==> src/rtl/lc3b_types.sv <==
// Shared LC-3b types: memory word/cache-block widths and arbiter enums.
package lc3b_types;

    typedef logic [15:0]  lc3b_word;
    typedef logic [127:0] lc3b_c_block;

    // Arbiter FSM states
    typedef enum logic [1:0] {
        IDLE    = 2'd0,
        SERVE_I = 2'd1,
        SERVE_D = 2'd2
    } arb_state_t;

    // Grant id; reset value DCACHE lets the I-cache win the first tie
    typedef enum logic {
        ICACHE = 1'b0,
        DCACHE = 1'b1
    } arb_grant_t;

endpackage

==> src/rtl/cache_arbiter.sv <==
// Round-robin arbiter sharing one physical memory port between the I- and
// D-caches. A granted request is captured and replayed from registers so the
// memory sees stable address/data/op until it responds.
module cache_arbiter
    import lc3b_types::*;
(
    input  logic        clk,
    input  logic        reset_n,

    input  logic        i_pmem_read,
    input  logic        i_pmem_write,
    input  lc3b_word    i_pmem_address,
    input  lc3b_c_block i_pmem_wdata,
    output lc3b_c_block i_pmem_rdata,
    output logic        i_pmem_resp,

    input  logic        d_pmem_read,
    input  logic        d_pmem_write,
    input  lc3b_word    d_pmem_address,
    input  lc3b_c_block d_pmem_wdata,
    output lc3b_c_block d_pmem_rdata,
    output logic        d_pmem_resp,

    output logic        pmem_read,
    output logic        pmem_write,
    output lc3b_word    pmem_address,
    output lc3b_c_block pmem_wdata,
    input  lc3b_c_block pmem_rdata,
    input  logic        pmem_resp
);

    arb_state_t  state_q, state_d;
    arb_grant_t  last_grant_q, last_grant_d;
    lc3b_word    addr_q, addr_d;
    lc3b_c_block wdata_q, wdata_d;
    logic        write_q, write_d;

    logic i_req, d_req;

    assign i_req = i_pmem_read | i_pmem_write;
    assign d_req = d_pmem_read | d_pmem_write;

    // State, round-robin history and captured request registers
    always_ff @(posedge clk or negedge reset_n) begin
        if (!reset_n) begin
            state_q      <= IDLE;
            last_grant_q <= DCACHE;
            addr_q       <= '0;
            wdata_q      <= '0;
            write_q      <= 1'b0;
        end else begin
            state_q      <= state_d;
            last_grant_q <= last_grant_d;
            addr_q       <= addr_d;
            wdata_q      <= wdata_d;
            write_q      <= write_d;
        end
    end

    // Next-state: grant in IDLE (round-robin on a tie), hold SERVE until resp.
    // Write wins when a client raises read and write together.
    always_comb begin
        state_d      = state_q;
        last_grant_d = last_grant_q;
        addr_d       = addr_q;
        wdata_d      = wdata_q;
        write_d      = write_q;
        case (state_q)
            IDLE: begin
                if (i_req && !(d_req && last_grant_q == ICACHE)) begin
                    state_d      = SERVE_I;
                    last_grant_d = ICACHE;
                    addr_d       = i_pmem_address;
                    wdata_d      = i_pmem_wdata;
                    write_d      = i_pmem_write;
                end else if (d_req) begin
                    state_d      = SERVE_D;
                    last_grant_d = DCACHE;
                    addr_d       = d_pmem_address;
                    wdata_d      = d_pmem_wdata;
                    write_d      = d_pmem_write;
                end
            end
            SERVE_I, SERVE_D: begin
                if (pmem_resp) state_d = IDLE;
            end
            default: state_d = IDLE;
        endcase
    end

    // Output mux: memory side from captured registers, response routed
    // straight through to the granted client only
    always_comb begin
        pmem_read    = 1'b0;
        pmem_write   = 1'b0;
        pmem_address = '0;
        pmem_wdata   = '0;
        i_pmem_rdata = '0;
        i_pmem_resp  = 1'b0;
        d_pmem_rdata = '0;
        d_pmem_resp  = 1'b0;
        case (state_q)
            SERVE_I: begin
                pmem_read    = ~write_q;
                pmem_write   = write_q;
                pmem_address = addr_q;
                pmem_wdata   = wdata_q;
                i_pmem_rdata = pmem_rdata;
                i_pmem_resp  = pmem_resp;
            end
            SERVE_D: begin
                pmem_read    = ~write_q;
                pmem_write   = write_q;
                pmem_address = addr_q;
                pmem_wdata   = wdata_q;
                d_pmem_rdata = pmem_rdata;
                d_pmem_resp  = pmem_resp;
            end
            default: ;
        endcase
    end

endmodule

==> config.mk <==
export PLATFORM = asap7
export DESIGN_NAME = cache_arbiter
export DESIGN_NICKNAME = d
export VERILOG_FILES = /design/src/rtl/lc3b_types.sv /design/src/rtl/cache_arbiter.sv
export SDC_FILE = /design/constraint.sdc
export NUM_CORES = 1
export LEC_CHECK = 0
export BUFFER_PORTS_ARGS = -buffer_cell BUFx4_ASAP7_75t_R
export CORE_AREA = 1.2 1.2 26.9 27.1
export CORNER = TC
export DETAILED_ROUTE_END_ITERATION = 10
export DIE_AREA = 0 0 28.1 28.3
export GPL_ROUTABILITY_DRIVEN = 0
export SYNTH_ARGS = -nofsm -noshare
export SYNTH_HDL_FRONTEND = slang
export SYNTH_SLANG_ARGS = --single-unit
==> constraint.sdc <==
# times in ps, capacitances in fF
create_clock -name clk -period 277 [get_ports clk]
set_clock_uncertainty 20 [all_clocks]
set_input_delay 83.1 -clock clk [delete_from_list [all_inputs] [get_ports clk]]
set_output_delay 83.1 -clock clk [all_outputs]
set_load 2 [all_outputs]
### Word level (Yosys, flattened, before mapping)

Cells that the tools add are included.

| word-level totals | value |
|---|---|
| register bits | 148 |
| input bits | 423 |

| cells by class | value |
|---|---|
| equal/unequal tests | 4 |
| mux-type cells | 20 |
| bitwise gates (word level) | 4 |
| reduce and logical (&&, ||, !) cells | 8 |

Operators with widths:

| kind | number |
|---|---|
| 128-bit 2-to-1 mux | 5 |
| 16-bit 2-to-1 mux | 3 |
| 1-bit 2-to-1 mux | 8 |
| 2-bit 2-to-1 mux | 3 |
| 2-bit case mux with 2 select lines | 1 |
| 2-bit AND reduction | 2 |
| 3-bit != test, second input constant | 1 |
| 2-bit by 1-bit == test with 1-bit output, second input constant | 1 |
| 2-bit == test, second input constant | 1 |
| 1-bit logical AND | 2 |
| 2-bit logical NOT | 1 |
| 2-bit by 1-bit != test with 1-bit output, second input constant | 1 |
| 1-bit inverter | 2 |
| 1-bit OR | 2 |
| 2-bit nonzero test | 1 |
| 2-bit OR reduction | 1 |
| 1-bit logical NOT | 1 |

### Logic depth before layout (Yosys ltp)

Gate-level depths: netlist of the first run.

| logic depth | value |
|---|---|
| word-level depth | 6 |
| depth in mapped cells | 6 |

### Worst setup path before layout of the first run

No wires, ideal clock.

| timing path | value |
|---|---|
| path type | register to output |
| from | reg state_q[1] |
| to | out pmem_address[0] |
| arrival | 215.8 ps |
| slack | -41.9 ps |
| cell stages (with the launch flop) | 6 |
| cell sequence | DFFASRHQNx1 BUFx2 XNOR2x2 BUFx2 BUFx2 NOR2x1 |

| between the ends | value |
|---|---|
| cells in the longest elaborated chain, start to end | 3 |
| elaborated cells on any way between the ends | 4 |
| those cells by class | 2 x eq/ne; 1 x mux; 1 x reduce/logical |

Ends and longest elaborated chain:

| element | RTL line | source |
|---|---|---|
| start: declaration | cache_arbiter.sv:32 | `arb_state_t state_q, state_d;` |
| start signal: assignment | cache_arbiter.sv:52 | `state_q <= state_d;` |
| 2-bit by 1-bit == test with 1-bit output or 2-bit == test (tied branches) | cache_arbiter.sv:102 | `case (state_q)` |
| 2-bit OR reduction (no line) * | n/a |  |
| 16-bit 2-to-1 mux * | cache_arbiter.sv:102 |  |
| end: declaration | cache_arbiter.sv:26 | `output lc3b_word pmem_address,` |

Mark *: on every way between the ends. The rest lies on a longest branch, timed or not.

### Worst setup path after layout of the first run

| timing path | value |
|---|---|
| from | reg state_q[0] |
| to | out d_pmem_rdata[63] |

| between the ends | value |
|---|---|
| cells in the longest elaborated chain, start to end | 2 |

Ends and longest elaborated chain:

| element | RTL line | source |
|---|---|---|
| 2-bit == test | cache_arbiter.sv:102 |  |
| 128-bit 2-to-1 mux | cache_arbiter.sv:102 |  |
| end: declaration | cache_arbiter.sv:21 | `output lc3b_c_block d_pmem_rdata,` |

Every way passes these cells.

==> impl_metrics.env, run 1 <==
export IMPL_status="finished with violations"
export IMPL_violations="negative setup slack"
export IMPL_final_hold_violation_count=0
export IMPL_yosysTopAreaCellShare=0.309
export IMPL_irDropWorstVdd_v=0.0107
export IMPL_nets=2750
export IMPL_io_pins=827
export IMPL_ctsHtreeMaxLevel=4
export IMPL_crit_fanout=52
export IMPL_worst_endpoint_arrival_ps=305
export IMPL_cts_path_max_buffers=2
export IMPL_die_area_um2=795
export IMPL_finalMaxSlewViolations=0
export IMPL_post_place_ws_ps=-52.9
export IMPL_ys_top_cells_by_area="DFFASRHQNx1 31%, OAI21x1 19%, AND3x1 12%"
export IMPL_fin_util=0.472
export IMPL_wire_per_inst_um=3.71
export IMPL_ys_warnings_count=1
export IMPL_p_clk_frac=0.088
export IMPL_p_int_mw=5.35
export IMPL_r2r_cells=7
export IMPL_grt_use_m4=0.0737
export IMPL_cts_tree="built"
export IMPL_clock_sinks=148
export IMPL_worstMarginPinSlew_ps=148
export IMPL_hold_end="wdata_q[100]"
export IMPL_track_usage=0.138
export IMPL_row_count=95
export IMPL_reg2reg_from="state_q[0]"
export IMPL_synth_cell_types=20
export IMPL_coreArea_um2=658
export IMPL_vias=20200
export IMPL_routed_wl_um=9570
export IMPL_placement_cell_area_um2=289
export IMPL_power_leakage_nw=294
export IMPL_grt_pass1_wl_um=13000
export IMPL_holdPathStages=3
export IMPL_grt_start_max_net_pins=104
export IMPL_viasPerCell=7.85
export IMPL_yosys_top_cells_count="290 x OAI21x1, 259 x AND3x1, 173 x BUFx2, 148 x DFFASRHQNx1, 148 x NOR2x1"
export IMPL_rr_endpoint="wdata_q[67]"
export IMPL_globalRoute_totalOverflow=0
export IMPL_syn_cell_area_um2=181
export IMPL_setup_viol=550
export IMPL_async_flop_share=1.00
export IMPL_num_antenna_cells=0
export IMPL_seqPwrFrac=0.169
export IMPL_cts_root_buf="BUFx8"
export IMPL_cp_top_family="buffers and inverters"
export IMPL_io_buffers=826
export IMPL_worstHoldStart="d_pmem_wdata[100]"
export IMPL_crit_type="reg2out"
export IMPL_clkSlewWorstSetupHoldPaths_ps=15
export IMPL_p_sw_mw=3.99
export IMPL_ys_ff_latch=148
export IMPL_dp_hpwl_um=7820
export IMPL_r2r_setup_slack_ps=-58
export IMPL_period_share=1.47
export IMPL_dr_pass1_iters=4
export IMPL_slew_headroom=0.536
export IMPL_busiest_layer="M3"
export IMPL_yosysSeqAreaShare=0.309
export IMPL_use_m2=0.242
export IMPL_grt_pass1_vias=18700
export IMPL_avgSynthCellArea_um2=0.134
export IMPL_drive_above_1_share=0.560
export IMPL_final_area_um2=310
export IMPL_numCtsBuffers=17
export IMPL_hold_class="in2reg"
export IMPL_p_per_area_nw_per_um2=30100
export IMPL_pwr_share_comb=0.744
export IMPL_drc=0
export IMPL_end_kind="primary output"
export IMPL_start_kind="flip-flop"
export IMPL_cap_viol_max_count=0
export IMPL_rsz0062_at_grt="yes"
export IMPL_worst_path_max_delay_cell="DFFASRHQNx1"
export IMPL_antenna_left=0
export IMPL_die_w_um=28.1
export IMPL_switching_share=0.427
export IMPL_use_m3=0.275
export IMPL_synth_area_leader_cell="DFFASRHQNx1"
export IMPL_area_growth_pct=71.0
export IMPL_start_util=0.276
export IMPL_syn_inst=1355
export IMPL_finalCriticalPeriod_ps=408
export IMPL_max_stage_delay_ps=63
export IMPL_clkLatencyLatePin_ps=82
export IMPL_fmax_ghz=2.45
export IMPL_cp_num_buf_inv=4
export IMPL_cp_required_ps=174
export IMPL_yosysMostFrequentCell="OAI21x1"
export IMPL_synth_ff_type="DFFASRHQNx1"
export IMPL_fp_dieH_um=28.3
export IMPL_drt_iter0_markers=539
export IMPL_setup_slack_ps=-131
export IMPL_path_cells="BUFx3 -> BUFx12f -> BUFx24 -> AND3x1 -> BUFx4"
[kinds of logic (layout without fill, tap and decap cells)]
| logic type | Yosys count | in the layout | synth area share |
|---|---|---|---|
| DFF | 148 | 148 | 0.309 |
| AOI/OAI and AO/OA | 586 | 586 | 0.400 |
| and+or+nand+nor | 411 | 411 | 0.198 |
| other | 1 | 148 | 0.000241 |
| buffers and inverters | 208 | 1046 | 0.0918 |
| xor gates and xnor gates | 1 | 1 | 0.000884 |
[worst register-to-register path: stages (launching register included)]
cell and delay, ps:
DFFASRHQNx1 63, BUFx3 27, BUFx12f 21, BUFx3 23, AND2x2 34, BUFx3 47
OA211x2 58, AOI22x1 15
[state kept, by name, summed over array words and instances (netlist names)]
register      count
state_q           2
last_grant_q      1
wdata_q         128
write_q           1
addr_q           16
[per-layer routing]
metal | routed length (um) | share of wire
M2 | 2730 | 0.29
M7 | 7 | 0.00073
M6 | 1 | 0.00010
M5 | 1050 | 0.11
M3 | 4520 | 0.47
M4 | 1260 | 0.13
[layout make-up]
cell class | count | area (um^2)
fill | 3238 | 348
tap | 238 | 6.94
clock inverter | 8 | 0.933
inverter | 5 | 0.408
tie | 148 | 6.47
sequential | 148 | 56.1
timing repair inverter | 1 | 0.117
multi-input combinational | 998 | 116
clock buffer | 24 | 6.62
timing repair buffer | 1008 | 117
[timing repair]
action,in CTS,in global routing
setup buffers,9,4
gates cloned,9,6
hold buffers,1,0
pin swaps,11,31
gates resized for setup,161,152
hold endpoints to repair,12,0
setup endpoints to repair,550,550
[cell usage in the layout (no fill, tap or decap), types with 2 or more instances in the layout]
| cell type | n |
|---|---|
| OAI21x1 | 290 |
| BUFx8 | 5 |
| NOR2x1 | 42 |
| OA21x2 | 2 |
| OA211x2 | 147 |
| BUFx4 | 672 |
| INVx3 | 3 |
| BUFx10 | 9 |
| BUFx6f | 122 |
| BUFx16f | 19 |
| TIEHIx1 | 148 |
| BUFx5 | 2 |
| INVx4 | 2 |
| INVx1 | 3 |
| NOR2x2 | 106 |
| AOI22x1 | 145 |
| INVx5 | 3 |
| AND3x4 | 10 |
| DFFASRHQNx1 | 148 |
| AND3x1 | 249 |
| BUFx24 | 6 |
| BUFx4f | 96 |
| BUFx3 | 70 |
| BUFx12f | 30 |
[worst max-delay path by stage]
stage / from / to / slack, ps / depth (start not counted)
2_1_floorplan: i_pmem_write / addr_q[0] / -14 / 6
3_3_place_gp: state_q[0] / pmem_wdata[31] / -52 / 5
3_5_place_dp: state_q[0] / pmem_wdata[33] / -53 / 5
4_1_cts: state_q[0] / pmem_wdata[106] / -135 / 5
5_1_grt: state_q[0] / pmem_wdata[58] / -143 / 6
6_report: state_q[0] / d_pmem_rdata[63] / -131 / 5
[stage by stage]
stage	power [mW]	setup TNS [ps]	hold slack [ps]	std cells
3_3_place_gp	7.61	-20365	38.7	2519
5_1_grt	9.63	-63258	2.67	2578
6_report	9.34	-55867	5.63	2578
3_5_place_dp	7.64	-20670	39.1	2519
2_1_floorplan	5.39	-5268	36.4	1502
4_1_cts	8.92	-57454	0.581	2570
[power by group through the flow]
stage / registers (mW) / logic [mW] / clock network [mW]
CTS: 1.56 / 6.53 / 0.831
global route: 1.59 / 7.19 / 0.849
global placement: 1.56 / 6.05 / 0
detailed placement: 1.57 / 6.07 / 0
floorplan: 1.52 / 3.87 / 0
finish: 1.57 / 6.94 / 0.821
No activity file was read; power rests on OpenSTA's default activity.
==> run 2: changes to the inputs <==
--- a/constraint.sdc
+++ b/constraint.sdc
@@ -4,3 +4,3 @@
 set_input_delay 83.1 -clock clk [delete_from_list [all_inputs] [get_ports clk]]
 set_output_delay 83.1 -clock clk [all_outputs]
-set_load 2 [all_outputs]
+set_load 1 [all_outputs]
==> run 2 against run 1 <==
The flow still finishes with violations (negative setup slack). Register-to-register slack improved by 37 ps. First-iteration DRC count is 17% lower. Critical path depth decreased by 1. Flip-flop and latch count is the same. Sequential share of layout area is 0.62 points higher. Non-clock buffer count decreased by 47. Cell count fell by 1.9%. Count of clock-buffer cells in the layout decreased by 4. Combinational power decreased by 14%. Design area down 3.3%. Utilization down 1.6 points. Global-route usage shrank 0.53 points. Critical path type unchanged. Largest cell class is now multi-input gates.
==> impl_metrics.env, run 2 (synthesis gave the netlist of run 1 again) <==
export IMPL_status="finished with violations"
export IMPL_violations="negative setup slack"
export IMPL_die_w_um=28.1
export IMPL_drive_above_1_share=0.561
export IMPL_clkLatencyLatePin_ps=82
export IMPL_post_cts_setup_buffers=0
export IMPL_routed_wl_um=9150
export IMPL_final_hold_violation_count=0
export IMPL_wire_per_inst_um=3.62
export IMPL_io_pins=827
export IMPL_slew_headroom=0.572
export IMPL_setup_slack_ps=-139
export IMPL_mostFrequentLayoutCells="793 x BUFx4, 290 x OAI21x1, 259 x AND3x1, 148 x DFFASRHQNx1, 148 x TIEHIx1"
export IMPL_end_kind="primary output"
export IMPL_fin_cells=2530
export IMPL_drt_iter0_markers=448
export IMPL_irDropWorstVdd_v=0.0110
export IMPL_worstMarginPinSlew_ps=137
export IMPL_track_usage=0.133
export IMPL_fillers=3302
export IMPL_cts_root_buf="BUFx8"
export IMPL_seqPwrFrac=0.194
export IMPL_finalMaxSlewViolations=0
export IMPL_drc=0
export IMPL_start_kind="flip-flop"
export IMPL_viasPerCell=7.81
export IMPL_fmax_ghz=2.41
export IMPL_reg_top3="wdata_q x128, addr_q x16, state_q x2"
export IMPL_period_share=1.50
export IMPL_cap_viol_max_count=0
export IMPL_dr_pass1_iters=4
export IMPL_placed_cells=2495
export IMPL_power_leakage_nw=275
export IMPL_die_area_um2=795
export IMPL_final_common_cell="BUFx4"
export IMPL_area_growth_pct=65.3
export IMPL_cts_tree="built"
export IMPL_clkSlewWorstSetupHoldPaths_ps=15
export IMPL_rsz0062_at_grt="yes"
export IMPL_fin_util=0.456
export IMPL_grt_pass1_vias=18300
export IMPL_pwr_share_comb=0.713
export IMPL_num_antenna_cells=0
export IMPL_hold_class="in2reg"
export IMPL_coreArea_um2=658
export IMPL_p_clk_frac=0.093
export IMPL_nets=2702
export IMPL_row_count=95
export IMPL_dp_hpwl_um=7510
export IMPL_worst_endpoint_arrival_ps=313
export IMPL_start_util=0.276
export IMPL_grt_start_max_net_pins=73
export IMPL_ctsHtreeMaxLevel=4
export IMPL_vias=19800
export IMPL_power_mw=8.39
export IMPL_crit_type="reg2out"
export IMPL_regMostFlops="wdata_q"
export IMPL_clock_sinks=148
export IMPL_io_buffers=826
export IMPL_p_int_mw=4.80
export IMPL_fp_dieH_um=28.3
export IMPL_cp_required_ps=174
export IMPL_finalCriticalPeriod_ps=416
export IMPL_numCtsBuffers=17
export IMPL_largest_reg_flops=128
export IMPL_setup_viol=549
export IMPL_switching_share=0.428
export IMPL_p_per_area_nw_per_um2=28000
export IMPL_cts_path_max_buffers=2
export IMPL_setup_tns_ps=-51370
export IMPL_crit_fanout=72
export IMPL_grt_pass1_wl_um=12600
export IMPL_p_sw_mw=3.60
export IMPL_antenna_left=0
export IMPL_globalRoute_totalOverflow=0
==> run 2: stage by stage <==
step                      worst slack [ps]  hold WS (ps)  area [um^2]
final                                 -139          4.91          300
after global routing                  -146         0.240          300
after CTS                             -135          1.62          299
after detailed placement             -48.9          41.0          289
after global placement               -45.6          40.5          289
after floorplan                      -14.5          36.4          200
==> run 2: final cells by class <==
class	count	area, um^2	share of cell area
multi-input cells	998	117	0.389
repair buffers	961	106	0.353
flip-flops and latches	148	56.1	0.187
well taps	238	6.94	0.0231
tie cells	148	6.47	0.0216
clock buffers	20	5.73	0.0191
clock inverters	12	1.78	0.00593
inverters	5	0.306	0.00102
==> run 2: final timing paths <==
check | to | cells past startpoint | startpoint | slack [ps]
hold reg to reg | addr_q[15] | 1 | addr_q[15] | 41
setup reg to reg | wdata_q[46] | 5 | state_q[0] | -21
min in group asynchronous | wdata_q[32] | 2 | reset_n | 9
setup / recovery | i_pmem_rdata[113] | 4 | state_q[1] | -139
hold / removal | wdata_q[76] | 3 | d_pmem_wdata[76] | 5
max in group asynchronous | wdata_q[5] | 3 | reset_n | 131
==> run 2: repair_timing <==
action                     CTS  global route
hold buffers                 1             0
hold endpoints to repair    15             0
gates cloned                 1             1
pin swaps                    1            42
resized for setup           61            27
setup endpoints to repair  549           550
==> run 2: worst max-delay path: stages (launching register included) <==
cell and delay (ps):
DFFASRHQNx1 62, BUFx3 31, BUFx10 32, AND3x1 39, BUFx4 27
==> run 2: per-layer routing <==
layer	global-route usage	vias to the layer above	wire length [um]
M7	0.00253	-	20
M6	0.0000769	2	0
M5	0.0828	2	981
M4	0.0783	586	1250
M3	0.257	1800	4230
M2	0.238	10700	2670
M1	-	6706	-
==> run 2: power groups by stage <==
stage	clock, mW	sequential, mW	combinational (mW)
floorplan	0	1.56	3.77
global placement	0	1.64	5.74
detailed placement	0	1.64	5.77
CTS	0.789	1.63	5.92
global route	0.812	1.65	6.22
finish	0.783	1.63	5.98
